--- src/rtl/schmitt_pkg.sv ---
// Shared definitions for the Schmitt trigger block.
//   state_t        : comparator FSM states; the output square wave is high
//                    in HIGH and FALL_PEND.
//   deb_cnt_width  : bits needed to hold a debounce count of 0..deb_cycles.
package schmitt_pkg;

    typedef enum logic [1:0] {
        LOW       = 2'd0,
        RISE_PEND = 2'd1,
        HIGH      = 2'd2,
        FALL_PEND = 2'd3
    } state_t;

    function automatic int deb_cnt_width(input int deb_cycles);
        return $clog2(deb_cycles + 1);
    endfunction

endpackage

--- src/rtl/sat_counter.sv ---
// Saturating up-counter used as the rise-to-rise period counter.
// Ports:
//   clk    : clock, rising edge
//   rst    : synchronous active-high reset, count -> 0
//   clr    : synchronous clear, takes priority over en
//   en     : count up by one, sticking at all-ones
//   count  : current count
//   at_max : count is all-ones (saturated)
module sat_counter #(
    parameter int WIDTH = 16
) (
    input  logic             clk,
    input  logic             rst,
    input  logic             clr,
    input  logic             en,
    output logic [WIDTH-1:0] count,
    output logic             at_max
);

    localparam logic [WIDTH-1:0] MAX_COUNT = '1;

    logic [WIDTH-1:0] count_reg;

    always_ff @(posedge clk) begin
        if (rst) begin
            count_reg <= '0;
        end else if (clr) begin
            count_reg <= '0;
        end else if (en && (count_reg != MAX_COUNT)) begin
            count_reg <= count_reg + WIDTH'(1);
        end
    end

    assign count  = count_reg;
    assign at_max = (count_reg == MAX_COUNT);

endmodule

--- src/rtl/schmitt_trigger.sv ---
// Clocked comparator with hysteresis and debounce. A sample stream is turned
// into a clean square wave with rise/fall strobes and a rise-to-rise period.
// Ports:
//   clk, rst      : clock and synchronous active-high reset
//   sample_valid  : wave carries a new sample this cycle
//   wave          : unsigned sample
//   thr_hi/thr_lo : rising / falling thresholds (strict comparisons)
//   square_wave   : debounced comparator state
//   rise_pulse    : one-cycle strobe on a 0->1 transition of square_wave
//   fall_pulse    : one-cycle strobe on a 1->0 transition of square_wave
//   period        : valid samples between the last two accepted rises
//   period_valid  : one-cycle strobe when period updates
//   thr_err       : high while the last valid sample saw thr_lo > thr_hi
module schmitt_trigger
    import schmitt_pkg::*;
#(
    parameter int WIDTH      = 8,
    parameter int DEB_CYCLES = 4,
    parameter int CNT_W      = 16
) (
    input  logic             clk,
    input  logic             rst,
    input  logic             sample_valid,
    input  logic [WIDTH-1:0] wave,
    input  logic [WIDTH-1:0] thr_hi,
    input  logic [WIDTH-1:0] thr_lo,
    output logic             square_wave,
    output logic             rise_pulse,
    output logic             fall_pulse,
    output logic [CNT_W-1:0] period,
    output logic             period_valid,
    output logic             thr_err
);

    localparam int               DEB_W      = deb_cnt_width(DEB_CYCLES);
    localparam logic [DEB_W-1:0] DEB_TARGET = DEB_W'(DEB_CYCLES);

    state_t           state_reg, state_next;
    logic [DEB_W-1:0] deb_cnt_reg, deb_cnt_next;
    logic [DEB_W-1:0] deb_inc;

    logic             square_wave_reg;
    logic             rise_pulse_reg;
    logic             fall_pulse_reg;
    logic [CNT_W-1:0] period_reg;
    logic             period_valid_reg;
    logic             thr_err_reg;
    logic             first_rise_reg;

    logic             thr_bad;
    logic             above_hi;
    logic             below_lo;
    logic             step;
    logic             rise_accept;
    logic             fall_accept;

    logic [CNT_W-1:0] cnt_value;
    logic [CNT_W-1:0] cnt_plus;
    logic             cnt_at_max;

    assign thr_bad  = (thr_lo > thr_hi);
    assign above_hi = (wave > thr_hi);
    assign below_lo = (wave < thr_lo);
    // Illegal thresholds freeze the FSM, debounce and period counter.
    assign step     = sample_valid & ~thr_bad;
    assign deb_inc  = deb_cnt_reg + DEB_W'(1);

    // Next-state logic. The debounce count restarts whenever a sample fails
    // to qualify, so qualifying samples must be consecutive valid samples.
    always_comb begin
        state_next   = state_reg;
        deb_cnt_next = deb_cnt_reg;
        rise_accept  = 1'b0;
        fall_accept  = 1'b0;
        if (step) begin
            case (state_reg)
                LOW: begin
                    if (above_hi) begin
                        if (DEB_CYCLES == 1) begin
                            state_next  = HIGH;
                            rise_accept = 1'b1;
                        end else begin
                            state_next   = RISE_PEND;
                            deb_cnt_next = DEB_W'(1);
                        end
                    end
                end
                RISE_PEND: begin
                    if (above_hi) begin
                        if (deb_inc == DEB_TARGET) begin
                            state_next   = HIGH;
                            deb_cnt_next = '0;
                            rise_accept  = 1'b1;
                        end else begin
                            deb_cnt_next = deb_inc;
                        end
                    end else begin
                        state_next   = LOW;
                        deb_cnt_next = '0;
                    end
                end
                HIGH: begin
                    if (below_lo) begin
                        if (DEB_CYCLES == 1) begin
                            state_next  = LOW;
                            fall_accept = 1'b1;
                        end else begin
                            state_next   = FALL_PEND;
                            deb_cnt_next = DEB_W'(1);
                        end
                    end
                end
                FALL_PEND: begin
                    if (below_lo) begin
                        if (deb_inc == DEB_TARGET) begin
                            state_next   = LOW;
                            deb_cnt_next = '0;
                            fall_accept  = 1'b1;
                        end else begin
                            deb_cnt_next = deb_inc;
                        end
                    end else begin
                        state_next   = HIGH;
                        deb_cnt_next = '0;
                    end
                end
                default: begin
                    state_next   = LOW;
                    deb_cnt_next = '0;
                end
            endcase
        end
    end

    always_ff @(posedge clk) begin
        if (rst) begin
            state_reg   <= LOW;
            deb_cnt_reg <= '0;
        end else begin
            state_reg   <= state_next;
            deb_cnt_reg <= deb_cnt_next;
        end
    end

    sat_counter #(
        .WIDTH (CNT_W)
    ) u_period_cnt (
        .clk    (clk),
        .rst    (rst),
        .clr    (rise_accept),
        .en     (step),
        .count  (cnt_value),
        .at_max (cnt_at_max)
    );

    // Period reported on a rise includes the rising sample itself.
    assign cnt_plus = cnt_at_max ? cnt_value : (cnt_value + CNT_W'(1));

    always_ff @(posedge clk) begin
        if (rst) begin
            square_wave_reg  <= 1'b0;
            rise_pulse_reg   <= 1'b0;
            fall_pulse_reg   <= 1'b0;
            period_reg       <= '0;
            period_valid_reg <= 1'b0;
            thr_err_reg      <= 1'b0;
            first_rise_reg   <= 1'b1;
        end else begin
            square_wave_reg  <= (state_next == HIGH) || (state_next == FALL_PEND);
            rise_pulse_reg   <= rise_accept;
            fall_pulse_reg   <= fall_accept;
            period_valid_reg <= 1'b0;
            if (sample_valid) begin
                thr_err_reg <= thr_bad;
            end
            // The first rise after reset has no previous rise to measure from.
            if (rise_accept) begin
                first_rise_reg <= 1'b0;
                if (!first_rise_reg) begin
                    period_reg       <= cnt_plus;
                    period_valid_reg <= 1'b1;
                end
            end
        end
    end

    assign square_wave  = square_wave_reg;
    assign rise_pulse   = rise_pulse_reg;
    assign fall_pulse   = fall_pulse_reg;
    assign period       = period_reg;
    assign period_valid = period_valid_reg;
    assign thr_err      = thr_err_reg;

endmodule

--- config.mk ---
export PLATFORM = asap7
export DESIGN_NAME = schmitt_trigger
export DESIGN_NICKNAME = d
export VERILOG_FILES = /design/src/rtl/schmitt_pkg.sv /design/src/rtl/sat_counter.sv /design/src/rtl/schmitt_trigger.sv
export SDC_FILE = /design/constraint.sdc
export NUM_CORES = 1
export LEC_CHECK = 0
export BUFFER_PORTS_ARGS = -buffer_cell BUFx2_ASAP7_75t_R
export CAP_MARGIN = 20
export CORE_MARGIN = 1
export CORE_UTILIZATION = 60
export CORNER = TC
export DETAILED_ROUTE_END_ITERATION = 8
export PLACE_DENSITY = 0.82
export SLEW_MARGIN = 20
export SYNTH_ARGS = -nofsm -noshare
export SYNTH_HDL_FRONTEND = slang
export SYNTH_HIERARCHICAL = 1
export SYNTH_MINIMUM_KEEP_SIZE = 0
export SYNTH_SLANG_ARGS = --single-unit
--- constraint.sdc ---
# times in ps, capacitances in fF
create_clock -name clk -period 690 [get_ports clk]
set_clock_uncertainty 10 [all_clocks]
set_input_delay 103.5 -clock clk [delete_from_list [all_inputs] [get_ports clk]]
set_output_delay 103.5 -clock clk [all_outputs]
set_load 1 [all_outputs]
======== Word-level counts from Yosys, hierarchy flattened ========
Cells that the tools add are included.
word-level totals
  register bits after elaboration ......... 43
  latch bits .............................. 0
  memory bits (writable) .................. 0
  bits in read-only memories .............. 0
  input bits .............................. 27
  output and inout bits ................... 21
  memories kept ........................... 0
operators by class
  $add $sub $neg .......................... 2
  multiply operators ...................... 0
  div/mod/pow operators ................... 0
  magnitude comparators ................... 3
  equality and inequality tests ........... 10
  shift-type cells ........................ 0
  muxes and demuxes ....................... 20
  bitwise operators ....................... 7
  reductions and logical operators ........ 8
operator list
  cell                   count
  $add 16x1->16 const B  1
  $eq 16x16->1 const B   1
  $gt 8x8->1             2
  $mux 16                1
  $ne 16x16->1 const B   1
  $mux 3                 5
  $mux 2                 7
  $pmux 3 s4             1
  $eq 2x2->1 const B     4
  $lt 8x8->1             1
  $pmux 2 s4             1
  $not 1->1              6
  $mux 1                 5
  $ne 2x2->1 const B     2
  $reduce_or 2->1        2
  $reduce_or 4->1        1
  $add 3x1->3 const B    1
  $eq 3x3->1 const B     1
  $reduce_and 3->1       1
  $eq 2x1->1 const B     1
  $logic_not 2->1        1
  $reduce_and 2->1       1
  $and 1x1->1            1
  $logic_and 1x1->1      1
  $logic_or 1x1->1       1

======== Depth between registers and ports, before layout ========
Gate-level depths: netlist of the first run.
  depth in word-level cells ............... 8
  mapped depth ............................ 11

======== Cells and area by module ========
Netlist of the first run, hierarchy kept.
modules (own cells, without submodules)
  module           times used  cells each  area an instance (um^2)  sequential area each (um^2)
  schmitt_trigger  1           254         32.353                   7.582
  sat_counter      1           107         13.530                   4.666

======== Worst setup path before layout of the first run ========
Ideal clock, no wire load.
  path kind ............................... register -> register
  start point ............................. reg u_period_cnt.count_reg[12] (netlist: u_period_cnt/count[12])
  end point ............................... reg period_reg[14] (netlist: period[14])
  arrival time ............................ 406.1 ps
  slack ................................... 256.5 ps
  stages on the path, launching flop included .. 12
  path buffers ............................ 1
  period minus slack after synthesis ...... 433.5 ps
  path through ............................ DFFHQNx1 OR4x1 OR4x2 BUFx6f INVx1 INVx2 AND5x2 AND5x2 AND5x2 AND3x1 XOR2x2 OA21x2
between the ends
  cells in the longest elaborated chain, start to end .. 2
ends and longest elaborated chain
  element                   line                    source
  start: declaration        sat_counter.sv:22       logic [WIDTH-1:0] count_reg;
  start signal: assignment  sat_counter.sv:30       count_reg <= count_reg + WIDTH'(1);
  $eq 16x16->1              sat_counter.sv:35       assign at_max = (count_reg == MAX_COUNT);
  via cnt_at_max            schmitt_trigger.sv:59   logic cnt_at_max;
  $mux 16                   schmitt_trigger.sv:157  assign cnt_plus = cnt_at_max ? cnt_value : (cnt_value + CNT_W'(1));
  end signal: assignment    schmitt_trigger.sv:180  period_reg <= cnt_plus;
  end: declaration          schmitt_trigger.sv:45   logic [CNT_W-1:0] period_reg;
The timed path passes the listed nets, and every way through them passes these cells.
A chain may end at the register's enable or synchronous reset.

======== Worst setup path after layout of the first run ========
  start point ............................. reg u_period_cnt.count_reg[2] (netlist: u_period_cnt/count[2])
  end point ............................... reg period_reg[14] (netlist: period[14])
Same word-level chain as after synthesis.

==> results of run 1 <==
-- final timing paths --
check	end	slack [ps]	depth (start not counted)	start
worst min register to register	u_period_cnt/count[11]	46	1	u_period_cnt/count[11]
worst max register to register	period[14]	228	10	u_period_cnt/count[2]
worst min-delay path	u_period_cnt/count[11]	46	1	u_period_cnt/count[11]
worst max-delay path	period[14]	228	10	u_period_cnt/count[2]
-- routing by layer --
| metal | GRT usage (%) | up-vias | wire [um] |
|---|---|---|---|
| M6 | 0 | 0 | 0 |
| M2 | 21.4 | 1797 | 334 |
| M7 | 0 | - | 0 |
| M1 | - | 1350 | - |
| M3 | 18.4 | 181 | 405 |
| M5 | 2.68 | 0 | 25 |
| M4 | 2.91 | 21 | 84 |
-- through the flow --
step	util, %	instance area [um^2]	total power, mW
after floorplan	-	45.9	0.0991
after global placement	66.8	50.1	0.105
after detailed placement	66.8	50.1	0.105
after CTS	68.0	51.1	0.151
after global routing	68.0	51.1	0.154
final	68.0	51.1	0.151
-- worst reg2reg max path: cells and delay by family, from the launching register on --
kind                   cells  stage delay, ps
AND/OR/NAND/NOR            6             264
flip-flops                 1              78
buffers and inverters      2              43
XOR/XNOR                   1              35
AO/OA/AOI/OAI              1              20
-- Yosys cell counts, types with 4 or more instances --
master | count | area share, %
AND3x1 | 18 | 3.4
NOR2x1 | 8 | 1.5
OR2x2 | 7 | 1.3
DFFHQNx1 | 42 | 27
BUFx6f | 4 | 1.3
AND2x2 | 13 | 2.5
AOI21x1 | 10 | 2.5
AND5x1 | 4 | 1.0
XOR2x2 | 17 | 5.9
OAI21x1 | 4 | 1.0
NAND2x1 | 21 | 4.0
MAJx2 | 4 | 1.1
XNOR2x2 | 10 | 3.5
AO22x1 | 9 | 2.6
OA21x2 | 10 | 2.2
INVx1 | 58 | 5.5
OR4x1 | 11 | 2.4
AO21x1 | 20 | 3.8
OR3x1 | 13 | 2.5
BUFx2 | 5 | 0.79
NOR3x1 | 7 | 2.4
OA211x2 | 16 | 4.1
AND4x1 | 7 | 1.6
-- cell families (layout without fill, tap and decap cells) --
logic type | count (synthesis) | count (layout) | share of synthesized area [%]
AND/OR/NAND/NOR | 124 | 124 | 28.4
XOR/XNOR | 31 | 31 | 11.0
buffers and inverters | 70 | 115 | 8.07
adder cells (fa/ha/maj) | 4 | 4 | 1.14
flip-flops | 42 | 42 | 26.7
AO/OA/AOI/OAI | 90 | 90 | 24.7
-- power groups by stage --
stage          logic (mW)  clock network (mW)  registers (mW)
6_report           0.0286              0.0488          0.0735
5_1_grt            0.0297              0.0511          0.0736
4_1_cts            0.0285              0.0491          0.0735
3_5_place_dp       0.0284                   0          0.0768
3_3_place_gp       0.0281                   0          0.0768
2_1_floorplan      0.0223                   0          0.0767
-- cell type report --
cell class,instances,share of cell area [%]
clock buffer,7,1.71
sequential,42,24.0
tap,64,3.65
multi-input combinational,249,58.6
timing repair buffer,47,6.71
clock inverter,1,0.143
inverter,60,5.22
==> reports/results.txt, run 1 <==
status: completed
Avg Inst Size Synth: 0.127 um^2
total clock sinks: 42
fill cell count: 418
logic gate share of total power: 19.0%
crit end category: flip-flop
Crit path arrival time: 496 ps
Crit Path Class: flip-flop to flip-flop
routed len/inst: 1.81 um
Final Cycle Share: 66.9%
Sw Ratio: 27.4%
Routed WL: 850 um
Slew Viols, Final: 0
worst skew pair latency: 56 ps
pin count of the biggest net entering global routing: 21
CTS Root Cell: BUFx2
via count: 3,349
Cell variety after synth: 46
Power Density: 2950 nW/um^2
Post-Syn Instances: 361
yosys warns: 33
final setup fails: 0
Die Width: 10.7 um
CP Cell Sequence: OR4x1, OR4x2, INVx1, INVx2, AND5x2, AND5x2, AND5x2, AND3x1, XOR2x2, OA21x2
min cycle time layout: 462 ps
CTS Buffer Depth: 2
pre-CTS setup slack: 177 ps
synthesis-stage register bit count: 42
gp weighted congestion: 0.568
post-detail-place hpwl: 688 um
switching pwr: 41.3 uW
Via density: 7.13
synthesis-to-finish area growth: 11.3%
die span in y: 10.7 um
placed insts: 462
Slew headroom: 52.2%
first-pass GRT wire length: 1410 um
Largest stage delay, worst path: 78 ps
vias in the first global route: 3,193
I/O pin cnt: 48
Pleak: 44.4 nW
most used cell, CP: AND5x2
Total Routing Usage GR: 9.30%
crit start category: flip-flop
Post-CTS Setup Bufs: 0
power share of the clock group: 32.3%
Worst-Margin Slew: 153 ps
Initial Util: 61.1%
leading cell types in the layout, fill and taps excluded: INVx1, BUFx2, DFFHQNx1
Max H-tree Level: 2
WP buf/inv: 2
# DRC: 0
commonest non-fill, non-tap cell in the layout: INVx1
Worst-path clk slew: 41 ps
hold slack final: 45.8 ps
global route overflow: 0
first-iteration detailed-routing DRC count: 55
Finished Layout Cells: 470
min-delay worst type: flip-flop to flip-flop
hold_buf cts: 0
TritonCTS clock tree: built
post-route antenna net violation count: 0
post-cts resize count: 0
core area: 75.1 um^2
Worst Path Required: 724 ps
RSZ-0062 raised after global routing: no
Mapped Area: 45.9 um^2
fmax: 2170 MHz
crit-path max FO: 15
share of layout cells above drive strength 1: 37.9%
Top delay family on crit path: simple AND/OR/NAND/NOR gates
Fin Setup TNS: 0 ps
Port Buf Inserts: 47
PnR worst setup slack: 228 ps
Fin. Hold Viols: 0
register share of total power: 48.7%
Register Area: 12.2 um^2
max-cap violations: 0
maximum VDD drop: 0.00106 V
Synth Net Count: 388
Seq/Total Area, Yosys: 26.7%
top_reg_cell synth: DFFHQNx1
antenna cells: 0
CP max-delay cell: DFFHQNx1
async set or reset register ratio after synthesis: 0%
Cell Rows: 32
total die area: 115 um^2
multi-input logic area: 29.9 um^2
internal power: 110 uW
Pre-Repair DR Iteration Count: 3
clock buffer count from CTS: 5
Final nets: 432
Power figures use the tool's default switching activity.
==> run 2: changes to the inputs <==
--- a/config.mk
+++ b/config.mk
@@ -8,10 +8,10 @@
 export BUFFER_PORTS_ARGS = -buffer_cell BUFx2_ASAP7_75t_R
 export CAP_MARGIN = 20
 export CORE_MARGIN = 1
-export CORE_UTILIZATION = 60
+export CORE_UTILIZATION = 53
 export CORNER = TC
 export DETAILED_ROUTE_END_ITERATION = 8
-export PLACE_DENSITY = 0.82
+export PLACE_DENSITY = 0.77
 export SLEW_MARGIN = 20
 export SYNTH_ARGS = -nofsm -noshare
 export SYNTH_HDL_FRONTEND = slang
==> constraint.sdc (replaced) <==
# times in ps, capacitances in fF
create_clock -name clk -period 400 [get_ports clk]
set_clock_uncertainty 10 [all_clocks]
set_input_delay 60 -clock clk [delete_from_list [all_inputs] [get_ports clk]]
set_output_delay 60 -clock clk [all_outputs]
set_load 1 [all_outputs]
==> run 2 against run 1 <==
Net effect:
- wire length shrank 1.2%
- non-clock buffer count grew 14
- cell count grew 3.8%
- via count shrank 0.72%
- sequential share of layout area shrank 0.70 points
- hold slack lost 30 ps
- core utilization shrank 5.9 points
- cell area grew 3.0%
- total power grew 80%
- register-to-register slack lost 210 ps
- clock power grew 94%
- global-route usage shrank 0.89 points
==> reports/results.txt, run 2 (same netlist as run 1, synthesis figures left out) <==
antenna cells: 0 (unchanged)
hold_buf cts: 0 (unchanged)
PnR worst setup slack: 17.0 ps (-211 ps)
Via density: 6.81 (-4.4%)
Final nets: 446 (+3.2%)
crit-path max FO: 5 (-10)
Routed WL: 840 um (-1.2%)
Port Buf Inserts: 47 (unchanged)
post-detail-place hpwl: 688 um (about the same)
CTS Root Cell: BUFx2
internal power: 199 uW (+81%)
die span in y: 11.3 um (+5.2%)
# DRC: 0 (unchanged)
via count: 3,325 (-0.72%)
Die Width: 11.3 um (+5.2%)
Initial Util: 54.1% (-7.0 points)
post-cts resize count: 0 (unchanged)
worst skew pair latency: 57 ps (about the same)
Pre-Repair DR Iteration Count: 4 (+1)
leading cell types in the layout, fill and taps excluded: INVx1, BUFx2, DFFHQNx1
crit end category: flip-flop
clock buffer count from CTS: 5 (unchanged)
Fin Setup TNS: 0 ps (unchanged)
maximum VDD drop: 0.00150 V (+41%)
logic gate share of total power: 18.7% (-0.3 points)
Sw Ratio: 26.9% (-0.54 points)
crit start category: flip-flop
Fin. Hold Viols: 0 (unchanged)
min cycle time layout: 383 ps (-78.6 ps)
global route overflow: 0 (unchanged)
pin count of the biggest net entering global routing: 20 (-4.8%)
post-route antenna net violation count: 0 (unchanged)
total clock sinks: 42 (unchanged)
CTS Buffer Depth: 2 (unchanged)
Crit path arrival time: 418 ps (-77 ps)
Cell Rows: 34 (+6.3%)
Max H-tree Level: 2 (unchanged)
total die area: 128 um^2 (+11%)
synthesis-to-finish area growth: 14.7%
Slew headroom: 77.5% (+25 points)
first-pass GRT wire length: 1420 um (+0.78%)
Crit Path Class: flip-flop to flip-flop
share of layout cells above drive strength 1: 40.2% (+2.3 points)
first-iteration detailed-routing DRC count: 62 (+13%)
I/O pin cnt: 48 (unchanged)
fmax: 2610 MHz (+21%)
Power Density: 5160 nW/um^2 (+75%)
status: completed
Worst Path Required: 435 ps (-289 ps)
Total Routing Usage GR: 8.41% (-0.89 points)
power share of the clock group: 34.8% (+2.5 points)
Post-CTS Setup Bufs: 0 (unchanged)
core area: 84.8 um^2 (+13%)
total power: 272 uW (+80%)
vias in the first global route: 3,244 (+1.6%)
Final Cycle Share: 95.8% (+29 points)
Slew Viols, Final: 0 (unchanged)
commonest non-fill, non-tap cell in the layout: INVx1
Pleak: 47.4 nW (+6.7%)
min-delay worst type: primary input to flip-flop
RSZ-0062 raised after global routing: no
routed len/inst: 1.72 um (-4.8%)
fin util: 62.1% (-5.9 points)
pre-CTS setup slack: 21.1 ps (-156 ps)
register share of total power: 46.5% (-2.2 points)
gp weighted congestion: 0.573 (+0.95%)
Worst-Margin Slew: 71.9 ps (-81.1 ps)
final setup fails: 0 (unchanged)
switching pwr: 73.0 uW (+76%)
max-cap violations: 0 (unchanged)
hold slack final: 15.9 ps (-29.8 ps)
Worst-path clk slew: 44 ps (+3 ps)
TritonCTS clock tree: built
## run 2: cell types whose count changed in the layout (fill, tap and decap cells not counted), sizes merged
cell	delta
BUF	+14
## run 2: worst max-delay path, stage by stage (launching register included)
cell      delay [ps]
DFFHQNx1          73
OR4x1             44
OR4x2             50
INVx3             11
INVx3              9
AND5x2            30
AND5x2            33
AND5x2            30
AND3x1            25
XOR2x2            35
OA21x2            20
## run 2: routing by layer
| layer | routed length (um) | vias to the layer above | track usage, % |
|---|---|---|---|
| M4 | 90 | 23 | 2.73 |
| M5 | 30 | 0 | 2.63 |
| M6 | 0 | 0 | 0 |
| M7 | 0 | - | 0 |
| M3 | 380 | 187 | 16.0 |
| M2 | 339 | 1736 | 19.8 |
| M1 | - | 1379 | - |
## run 2: area by class of cell
| cell class | instances | area (um^2) |
|---|---|---|
| clock inverter | 1 | 0.102 |
| inverter | 60 | 2.71 |
| multi-input combinational | 249 | 29.9 |
| clock buffer | 7 | 1.01 |
| tap | 68 | 1.98 |
| timing repair buffer | 61 | 4.65 |
| sequential | 42 | 12.2 |
| fill | 441 | 32.1 |
## run 2: power by group through the flow
| stage | clock network [mW] | registers [mW] | logic (mW) |
|---|---|---|---|
| finish | 0.0946 | 0.126 | 0.0507 |
| global route | 0.0991 | 0.126 | 0.0531 |
| CTS | 0.0954 | 0.126 | 0.0507 |
| detailed placement | 0 | 0.132 | 0.0506 |
| global placement | 0 | 0.132 | 0.0501 |
| floorplan | 0 | 0.132 | 0.0385 |
## run 2: path summary, 6_finish.rpt
path                                              from                      to  slack [ps]  depth (start not counted)
worst min-delay path                               rst               period[0]          16                          2
worst min register to register  u_period_cnt/count[11]  u_period_cnt/count[11]          46                          1
worst max register to register   u_period_cnt/count[8]              period[14]          17                         10
worst max-delay path             u_period_cnt/count[8]              period[14]          17                         10
## run 2: stage by stage
step,instances,cell area (um^2)
after floorplan,361,45.9
after global placement,480,51.5
after detailed placement,480,51.5
after CTS,488,52.6
after global routing,488,52.6
final,488,52.6
